<file path="src/rtl/approx_div_pkg.sv">
// approx_div_pkg: shared FSM state type and subtractor cell functions for approx_seq_divider.
//   exact_sub_cell  : full subtractor, returns {diff, bout}
//   approx_sub_cell : approximate subtractor (diff = x, bout = ~x & ~bin), returns {diff, bout}
package approx_div_pkg;

    typedef enum logic [1:0] {
        S_IDLE,
        S_BUSY,
        S_DONE
    } state_t;

    function automatic logic [1:0] exact_sub_cell(input logic x, input logic y, input logic bin);
        return {x ^ y ^ bin, (~x & y) | (~(x ^ y) & bin)};
    endfunction

    function automatic logic [1:0] approx_sub_cell(input logic x, input logic bin);
        return {x, ~x & ~bin};
    endfunction

endpackage

</file>
<file path="src/rtl/approx_div_row.sv">
// approx_div_row: one combinational restoring-divider row.
//   i_p      : partial remainder (N+1 bits)
//   i_d      : divisor
//   i_approx : 1 selects approximate cells for every column
//   o_qbit   : quotient bit of this row
//   o_rem    : restored or subtracted remainder
module approx_div_row
    import approx_div_pkg::*;
#(
    parameter int N = 8
) (
    input  logic [N:0]   i_p,
    input  logic [N-1:0] i_d,
    input  logic         i_approx,
    output logic         o_qbit,
    output logic [N-1:0] o_rem
);

    logic [N:0]   w_b;
    logic [N-1:0] w_diff;

    assign w_b[0] = 1'b0;

    for (genvar g = 0; g < N; g++) begin : g_col
        assign {w_diff[g], w_b[g+1]} = i_approx ? approx_sub_cell(i_p[g], w_b[g])
                                                : exact_sub_cell(i_p[g], i_d[g], w_b[g]);
    end

    assign o_qbit = i_p[N] | ~w_b[N];
    assign o_rem  = o_qbit ? w_diff : i_p[N-1:0];

endmodule

</file>
<file path="src/rtl/approx_seq_divider.sv">
// approx_seq_divider: iterative restoring divider, one row per clock, with switchable approximate low rows.
//   i_in_valid/o_in_ready   : operand handshake (ready only in IDLE)
//   i_n (2N), i_d (N)       : dividend, divisor
//   i_approx_en             : use approximate cells in rows 0..APPROX_ROWS-1
//   o_out_valid/i_out_ready : result handshake
//   o_q, o_r                : quotient, remainder
//   o_dz, o_ovf             : divisor zero, quotient does not fit in N bits
module approx_seq_divider
    import approx_div_pkg::*;
#(
    parameter int N           = 8,
    parameter int APPROX_ROWS = 2
) (
    input  logic           clk,
    input  logic           rst,
    input  logic           i_in_valid,
    output logic           o_in_ready,
    input  logic [2*N-1:0] i_n,
    input  logic [N-1:0]   i_d,
    input  logic           i_approx_en,
    output logic           o_out_valid,
    input  logic           i_out_ready,
    output logic [N-1:0]   o_q,
    output logic [N-1:0]   o_r,
    output logic           o_dz,
    output logic           o_ovf
);

    localparam int IW = (N > 1) ? $clog2(N) : 1;

    state_t          r_state, w_state_next;
    logic [N:0]      r_p;
    logic [N-1:0]    r_d, r_nlo, r_q, r_r;
    logic [IW-1:0]   r_idx;
    logic            r_approx, r_dz, r_ovf;
    logic            w_accept, w_row_approx, w_qbit;
    logic [N-1:0]    w_rem;

    assign w_accept     = i_in_valid && (r_state == S_IDLE);
    assign w_row_approx = r_approx && (32'(r_idx) < APPROX_ROWS);

    approx_div_row #(.N(N)) u_row (
        .i_p      (r_p),
        .i_d      (r_d),
        .i_approx (w_row_approx),
        .o_qbit   (w_qbit),
        .o_rem    (w_rem)
    );

    always_comb begin
        w_state_next = r_state;
        case (r_state)
            S_IDLE:  w_state_next = i_in_valid ? S_BUSY : S_IDLE;
            S_BUSY:  w_state_next = (r_idx == '0) ? S_DONE : S_BUSY;
            S_DONE:  w_state_next = i_out_ready ? S_IDLE : S_DONE;
            default: w_state_next = S_IDLE;
        endcase
    end

    always_ff @(posedge clk) begin
        if (rst) begin
            r_state  <= S_IDLE;
            r_p      <= '0;
            r_d      <= '0;
            r_nlo    <= '0;
            r_q      <= '0;
            r_r      <= '0;
            r_idx    <= '0;
            r_approx <= 1'b0;
            r_dz     <= 1'b0;
            r_ovf    <= 1'b0;
        end else begin
            r_state <= w_state_next;
            if (w_accept) begin
                r_p      <= i_n[2*N-1:N-1];
                r_d      <= i_d;
                r_nlo    <= i_n[N-1:0];
                r_q      <= '0;
                r_idx    <= IW'(N - 1);
                r_approx <= i_approx_en;
                r_dz     <= (i_d == '0);
                r_ovf    <= (i_n[2*N-1:N] >= i_d);
            end else if (r_state == S_BUSY) begin
                r_q[r_idx] <= w_qbit;
                r_idx      <= r_idx - 1'b1;
                // On the last row the shifted-in bit is meaningless; P is not used again.
                r_p        <= {w_rem, r_nlo[r_idx - 1'b1]};
                if (r_idx == '0) r_r <= w_rem;
            end
        end
    end

    assign o_in_ready  = (r_state == S_IDLE);
    assign o_out_valid = (r_state == S_DONE);
    assign o_q         = r_q;
    assign o_r         = r_r;
    assign o_dz        = r_dz;
    assign o_ovf       = r_ovf;

endmodule

</file>
<file path="config.mk">
export PLATFORM = ihp-sg13g2
export DESIGN_NAME = approx_seq_divider
export DESIGN_NICKNAME = d
export VERILOG_FILES = /design/src/rtl/approx_div_pkg.sv /design/src/rtl/approx_div_row.sv /design/src/rtl/approx_seq_divider.sv
export SDC_FILE = /design/constraint.sdc
export NUM_CORES = 1
export LEC_CHECK = 0
export BUFFER_PORTS_ARGS = -buffer_cell sg13g2_buf_2
export CAP_MARGIN = 25
export CORE_MARGIN = 20
export CORE_UTILIZATION = 45
export CTS_CLUSTER_DIAMETER = 60
export CTS_CLUSTER_SIZE = 5
export DETAILED_ROUTE_END_ITERATION = 10
export GPL_TIMING_DRIVEN = 0
export PLACE_DENSITY_LB_ADDON = 0.08
export SYNTH_ARGS = -nofsm -noshare
export SYNTH_HDL_FRONTEND = slang
export SYNTH_SLANG_ARGS = --single-unit
</file>
<file path="constraint.sdc">
create_clock -name clk -period 2.55 [get_ports clk]
set_clock_uncertainty 0.05 [all_clocks]
set_input_delay 0.255 -clock clk [delete_from_list [all_inputs] [get_ports clk]]
set_output_delay 0.255 -clock clk [all_outputs]
set_load 0.005 [all_outputs]
</file>
==> flow_metrics.env, run 1 <==
export IMPL_powerDensity_mw_per_mm2=282
export IMPL_synth_area_leader_cell="dfrbpq_1"
export IMPL_rows=30
export IMPL_min_delay_start="i_n[6]"
export IMPL_finalHoldViolCount=0
export IMPL_grt_max_degree=9
export IMPL_fin_crit_sh_pct=86.5
export IMPL_chipHeight_um=158
export IMPL_post_route_min_period_ns=2.20
export IMPL_drive_gt1_share_pct=11.3
export IMPL_cts_setup_buffers=0
export IMPL_fp_coreArea_mm2=0.0133
export IMPL_clkSlewWorstSetupHoldPaths_ns=0.05
export IMPL_first_iter_violations=240
export IMPL_antenna_cells=0
export IMPL_min_path_cells=3
export IMPL_nWellTaps=0
export IMPL_synth_seq_cells=49
export IMPL_setup_tns_final_ns=0
export IMPL_clock_path_buffers=2
export IMPL_reg2reg_depth=10
export IMPL_max_stage_delay_ns=0.28
export IMPL_dpl_hpwl_mm=11.6
export IMPL_grt_pass1_vias=3782
export IMPL_yosys_top_cells_area="dfrbpq_1, a21oi_1, nand2_1"
export IMPL_status="completed"
export IMPL_synthCells=467
export IMPL_drc=0
export IMPL_peakVddDrop_uv=4890
export IMPL_reg2reg_slack_ns=0.35
export IMPL_r2r_end="o_r[2]$_SDFFE_PP0P_"
export IMPL_cp_num_buf_inv=2
export IMPL_crit_family="compound AO/OA/AOI/OAI gates"
export IMPL_setup_worst_path_end_class="register"
export IMPL_viasPerCell=6.15
export IMPL_fin_area_mm2=0.00738
export IMPL_wl_mm=14.5
export IMPL_synthToLayoutAreaGrowth_pct=18.7
export IMPL_drt_antenna_violating_nets=0
export IMPL_boundaryPins=49
export IMPL_crit_type="register to register"
export IMPL_yosysMostFrequentCell="nand2_1"
export IMPL_root_buffer="buf_4"
export IMPL_grt_pass1_wl_mm=23.1
export IMPL_grt_util_all_layers_pct=8.18
export IMPL_dr_pass1_iters=4
export IMPL_leakage_nw=393
export IMPL_final_max_slew_viol_count=0
export IMPL_drv_fanout=0
export IMPL_fin_nets=632
export IMPL_min_path_type="input port to register"
export IMPL_arrival_ns=2.27
export IMPL_die_w_um=158
export IMPL_wl_per_cell_um=23.9
export IMPL_yosysTopAreaCellShare_pct=38.6
export IMPL_cts_resized=0
export IMPL_cp_cell_sequence="nor2b_2, a221oi_1, o21ai_1, a221oi_1, or4_1, a21oi_2, buf_8, buf_1, o21ai_1, nand3_1"
export IMPL_antenna_found_initial=0
export IMPL_yosysSeqAreaShare_pct=38.6
export IMPL_fmax_mhz=454
export IMPL_yosysWarnings=1
export IMPL_placed_cell_area_mm2=0.00721
export IMPL_r2r_start="r_d[0]$_SDFFE_PP0P_"
export IMPL_gp_congestion=0.530
export IMPL_maxCapViolCount=0
export IMPL_cts_tree="done"
export IMPL_syn_area_mm2=0.00621
export IMPL_path_max_fanout=8
export IMPL_tightest_slew_ns=0.330
export IMPL_crit_slowest_cell="or4_1"
export IMPL_synth_area_per_cell_um2=13.3
export IMPL_min_to="r_nlo[6]$_SDFFE_PP0P_"
export IMPL_clock_latency_ns=0.24
export IMPL_ys_types=31
export IMPL_start_kind="register"
export IMPL_yosys_top_cells_count="nand2_1, a21oi_1, dfrbpq_1, buf_1, nor2_1"
export IMPL_via_count=3738
export IMPL_port_buffers=47
export IMPL_initial_utilization_pct=46.8
export IMPL_cts_hold_buffers=0
export IMPL_numCtsBuffers=9
export IMPL_final_setup_viol_count=0
export IMPL_critical_path_required_ns=2.62
export IMPL_synthFlopType="dfrbpq_1"
export IMPL_htree_levels=3
export IMPL_grt_ovfl_total=0
export IMPL_fp_dieArea_mm2=0.0248
export IMPL_slew_limit_headroom_pct=86.8
export IMPL_cts_sinks=49
export IMPL_rsz0062_at_grt="false"
## worst max-delay path by stage
stage	from	to	slack [ns]	cells past startpoint
after floorplan	r_d[0]$_SDFFE_PP0P_	o_r[1]$_SDFFE_PP0P_	0.97	10
after global placement	r_d[0]$_SDFFE_PP0P_	o_r[2]$_SDFFE_PP0P_	0.61	9
after detailed placement	r_d[0]$_SDFFE_PP0P_	r_p[7]$_SDFFE_PP0P_	0.40	10
after CTS	r_d[0]$_SDFFE_PP0P_	o_r[2]$_SDFFE_PP0P_	0.38	10
after global routing	r_d[0]$_SDFFE_PP0P_	o_r[2]$_SDFFE_PP0P_	0.17	10
final	r_d[0]$_SDFFE_PP0P_	o_r[2]$_SDFFE_PP0P_	0.35	10
## stage by stage
stage	util [%]	total power (W)	worst slack (ns)	hold slack [ns]	instances
floorplan	-	0.00157	0.975	0.224	515
global placement	52.6	0.00173	0.609	0.235	562
detailed placement	54.3	0.00176	0.396	0.241	592
CTS	55.5	0.00208	0.375	0.120	608
global route	55.5	0.00219	0.167	0.106	608
finish	55.5	0.00208	0.346	0.138	608
## power breakdown
group / switching, W / internal, W / total, W
Sequential: 0.0000197 / 0.00113 / 0.00115
Combinational: 0.000381 / 0.000232 / 0.000613
Clock: 0.000186 / 0.000139 / 0.000325
Total: 0.000587 / 0.00150 / 0.00208
## cells by family (layout without fill, tap and decap cells)
kind of cell	Yosys count	count (layout)	share of synthesized area (%)
AOI/OAI and AO/OA	106	106	16.9
xor gates and xnor gates	10	10	2.34
buffers and inverters	59	152	7.59
DFF	49	49	38.6
other	1	49	0.117
and+or+nand+nor	242	242	34.5
## layout make-up
class | instances | area [µm²]
Inverter | 15 | 81.6
Tie cell | 49 | 356
Clock inverter | 7 | 38.1
Buffer | 44 | 390
Multi-Input combinational cell | 358 | 3330
Timing Repair Buffer | 77 | 644
Sequential cell | 49 | 2400
Fill cell | 797 | 5910
Clock buffer | 9 | 131
## state kept, by name, indices dropped and copies added, names as in the netlist, 2 cells and up
name / count
o_q: 8
r_p: 9
r_state: 2
r_idx: 3
o_r: 8
r_nlo: 8
r_d: 8
## worst min-delay path: stages
cell and delay (ns):
buf_2 0.06, nand2_1 0.03, a21oi_1 0.05
## cells in the final DEF, fill, tap and decap left out, types with 16 or more instances in the layout
cell type / count
nand3_1: 32
nor4_1: 17
buf_1: 65
a21oi_1: 50
dfrbpq_1: 49
nor3_1: 24
nand2_1: 62
nand2b_1: 16
inv_1: 22
nor2_1: 34
nor2b_1: 22
o21ai_1: 31
nand4_1: 17
tiehi: 49
buf_2: 51
## metal layers
layer	routed length, µm	global-route usage [%]
Metal5	0	0
Metal4	795	0.131
Metal3	7090	14.3
Metal2	6640	18.8
Power figures use the tool's default switching activity.
==> run 2, diff against run 1 <==
ABC_AREA = 1   (was not set)
==> flow_metrics.env, run 2 <==
export IMPL_cts_tree="done"
export IMPL_gp_congestion=0.502
export IMPL_yosysWarnings=1
export IMPL_initial_utilization_pct=46.8
export IMPL_drv_fanout=0
export IMPL_status="completed"
export IMPL_synthFlopType="dfrbpq_1"
export IMPL_min_path_type="input port to register"
export IMPL_clock_path_buffers=2
export IMPL_chipHeight_um=146
export IMPL_final_cell_mix="inv_1, buf_2, tiehi"
export IMPL_antenna_found_initial=0
export IMPL_port_buffers=47
export IMPL_dpl_cell_count=457
export IMPL_min_delay_start="rst"
export IMPL_dr_pass1_iters=4
export IMPL_regMostFlops="r_p"
export IMPL_fin_nets=517
export IMPL_yosysSeqAreaShare_pct=47.6
export IMPL_slew_limit_headroom_pct=89.8
export IMPL_yosysTopAreaCellShare_pct=47.6
export IMPL_placed_cell_area_mm2=0.00591
export IMPL_numCtsBuffers=9
export IMPL_wl_per_cell_um=23.2
export IMPL_die_w_um=146
export IMPL_leakage_nw=301
export IMPL_seqCellArea_mm2=0.00240
export IMPL_antenna_cells=0
export IMPL_yosys_top_cells_area="dfrbpq_1, a21oi_1, o21ai_1"
export IMPL_final_cell_count_no_fill=493
export IMPL_crit_path_start="r_idx[1]$_SDFFE_PP0P_"
export IMPL_grt_ovfl_total=0
export IMPL_crit_type="register to register"
export IMPL_multiInputGateArea_mm2=0.00228
export IMPL_ys_types=26
export IMPL_tightest_slew_ns=0.255
export IMPL_post_route_min_period_ns=2.43
export IMPL_grt_util_all_layers_pct=7.37
export IMPL_viasPerCell=5.56
export IMPL_root_buffer="buf_4"
export IMPL_synthCells=348
export IMPL_min_to="r_p[1]$_SDFFE_PP0P_"
export IMPL_peakVddDrop_uv=3060
export IMPL_rows=27
export IMPL_arrival_ns=2.49
export IMPL_via_count=2741
export IMPL_synth_area_leader_cell="dfrbpq_1"
export IMPL_min_path_cells=2
export IMPL_rsz0062_at_grt="true"
export IMPL_dpl_hpwl_mm=9.07
export IMPL_fp_dieArea_mm2=0.0213
export IMPL_path_max_fanout=8
export IMPL_cts_sinks=49
export IMPL_reg2reg_depth=35
export IMPL_boundaryPins=49
export IMPL_r2r_start="r_idx[1]$_SDFFE_PP0P_"
export IMPL_final_setup_viol_count=0
export IMPL_fin_total_pwr_w=0.00204
export IMPL_setup_worst_path_end_class="register"
export IMPL_fp_coreArea_mm2=0.0108
export IMPL_crit_slowest_cell="dfrbpq_2"
export IMPL_first_iter_violations=178
export IMPL_reg2reg_slack_ns=0.12
export IMPL_grt_max_degree=9
export IMPL_fin_area_mm2=0.00626
export IMPL_drc=0
export IMPL_fin_crit_sh_pct=95.3
export IMPL_r2r_end="r_p[7]$_SDFFE_PP0P_"
export IMPL_maxCapViolCount=0
export IMPL_powerDensity_mw_per_mm2=327
export IMPL_synth_area_per_cell_um2=14.5
export IMPL_grt_pass1_wl_mm=17.5
export IMPL_yosysMostFrequentCell="dfrbpq_1"
export IMPL_layout_commonest_cell="inv_1"
export IMPL_nFillCells=655
export IMPL_grt_pass1_vias=2692
export IMPL_synthToLayoutAreaGrowth_pct=24.2
export IMPL_drt_antenna_violating_nets=0
export IMPL_synth_seq_cells=49
export IMPL_clkSlewWorstSetupHoldPaths_ns=0.06
export IMPL_largest_reg_flops=9
export IMPL_fmax_mhz=412
export IMPL_setup_tns_final_ns=0
export IMPL_cp_common_cell="nand2_2"
export IMPL_hold_slack_ns=0.112
export IMPL_max_stage_delay_ns=0.20
export IMPL_critical_path_required_ns=2.61
export IMPL_drive_gt1_share_pct=19.7
export IMPL_yosys_top_cells_count="dfrbpq_1, a21oi_1, inv_1, o21ai_1, nand2_1"
export IMPL_final_max_slew_viol_count=0
export IMPL_htree_levels=3
export IMPL_finalHoldViolCount=0
export IMPL_clock_latency_ns=0.24
export IMPL_start_kind="register"
export IMPL_syn_area_mm2=0.00504
export IMPL_wl_mm=11.4
export IMPL_nWellTaps=0
run 2: cell types whose count changed after synthesis, sizes merged, moves of 12 or more:
cell,delta
nor2b,-22
nor3,-19
nor4,-15
inv,+31
nand2b,-14
nand4,-13
nand3,-15
buf,-33
o21ai,+12
nor2,-16
run 2: metal layers:
metal / routed length (µm) / part of all wire, % / vias to the layer above / global-route usage [%]
Metal4: 507 / 4.4 / 4 / 0.173
Metal2: 6200 / 54 / 1223 / 19.6
Metal5: 48 / 0.42 / - / 0
Metal3: 4680 / 41 / 69 / 10.8
Metal1: - / - / 1445 / -
run 2: cell type report:
class	count	share of cell area [%]
tie	49	5.68
timing repair buffer	81	10.8
clock inverter	7	0.609
multi-input combinational	240	36.4
inverter	46	4.21
clock buffer	9	2.09
sequential	49	38.4
buffer	12	1.80
run 2: logic make-up (layout without fill, tap and decap cells):
group	count (synthesis)	count (layout)	share of synthesized area [%]
simple gates	118	118	20.3
other cells	1	49	0.144
xor+xnor	13	13	3.75
flops	49	49	47.6
compound gates	109	109	20.8
buf+inv	58	155	7.35
run 2: per-stage QoR:
step | worst slack [ns] | utilization [%]
final | 0.121 | 58.0
after global routing | -0.0604 | 58.0
after CTS | 0.00680 | 56.5
after detailed placement | 0.00430 | 54.9
after global placement | 0.0424 | 53.9
after floorplan | 0.426 | -
run 2: what timing repair did:
| item | 4_1_cts | 5_1_grt |
|---|---|---|
| endpoints found under the hold margin | 0 | 0 |
| hold buffers | 0 | 0 |
| endpoints found under the setup margin | 7 | 24 |
| resized for setup | 1 | 8 |
| pin swaps | 1 | 6 |
| setup buffers | 0 | 20 |
run 2: worst max path at each step:
stage	end
after floorplan	r_p[3]$_SDFFE_PP0P_
after global placement	r_p[3]$_SDFFE_PP0P_
after detailed placement	r_p[3]$_SDFFE_PP0P_
after CTS	r_p[3]$_SDFFE_PP0P_
after global routing	r_p[5]$_SDFFE_PP0P_
final	r_p[7]$_SDFFE_PP0P_
run 2: power breakdown:
group | total [W] | internal (W) | switching [W]
Sequential | 0.00117 | 0.00113 | 0.0000343
Combinational | 0.000558 | 0.000206 | 0.000351
Clock | 0.000318 | 0.000139 | 0.000179
run 2: worst max-delay path: cells and delay by family, from the launching register on:
family / cells / cell delay [ns]
buffers and inverters: 1 / 0.10
AOI/OAI and AO/OA: 1 / 0.06
and+or+nand+nor: 33 / 1.88
DFF: 1 / 0.20
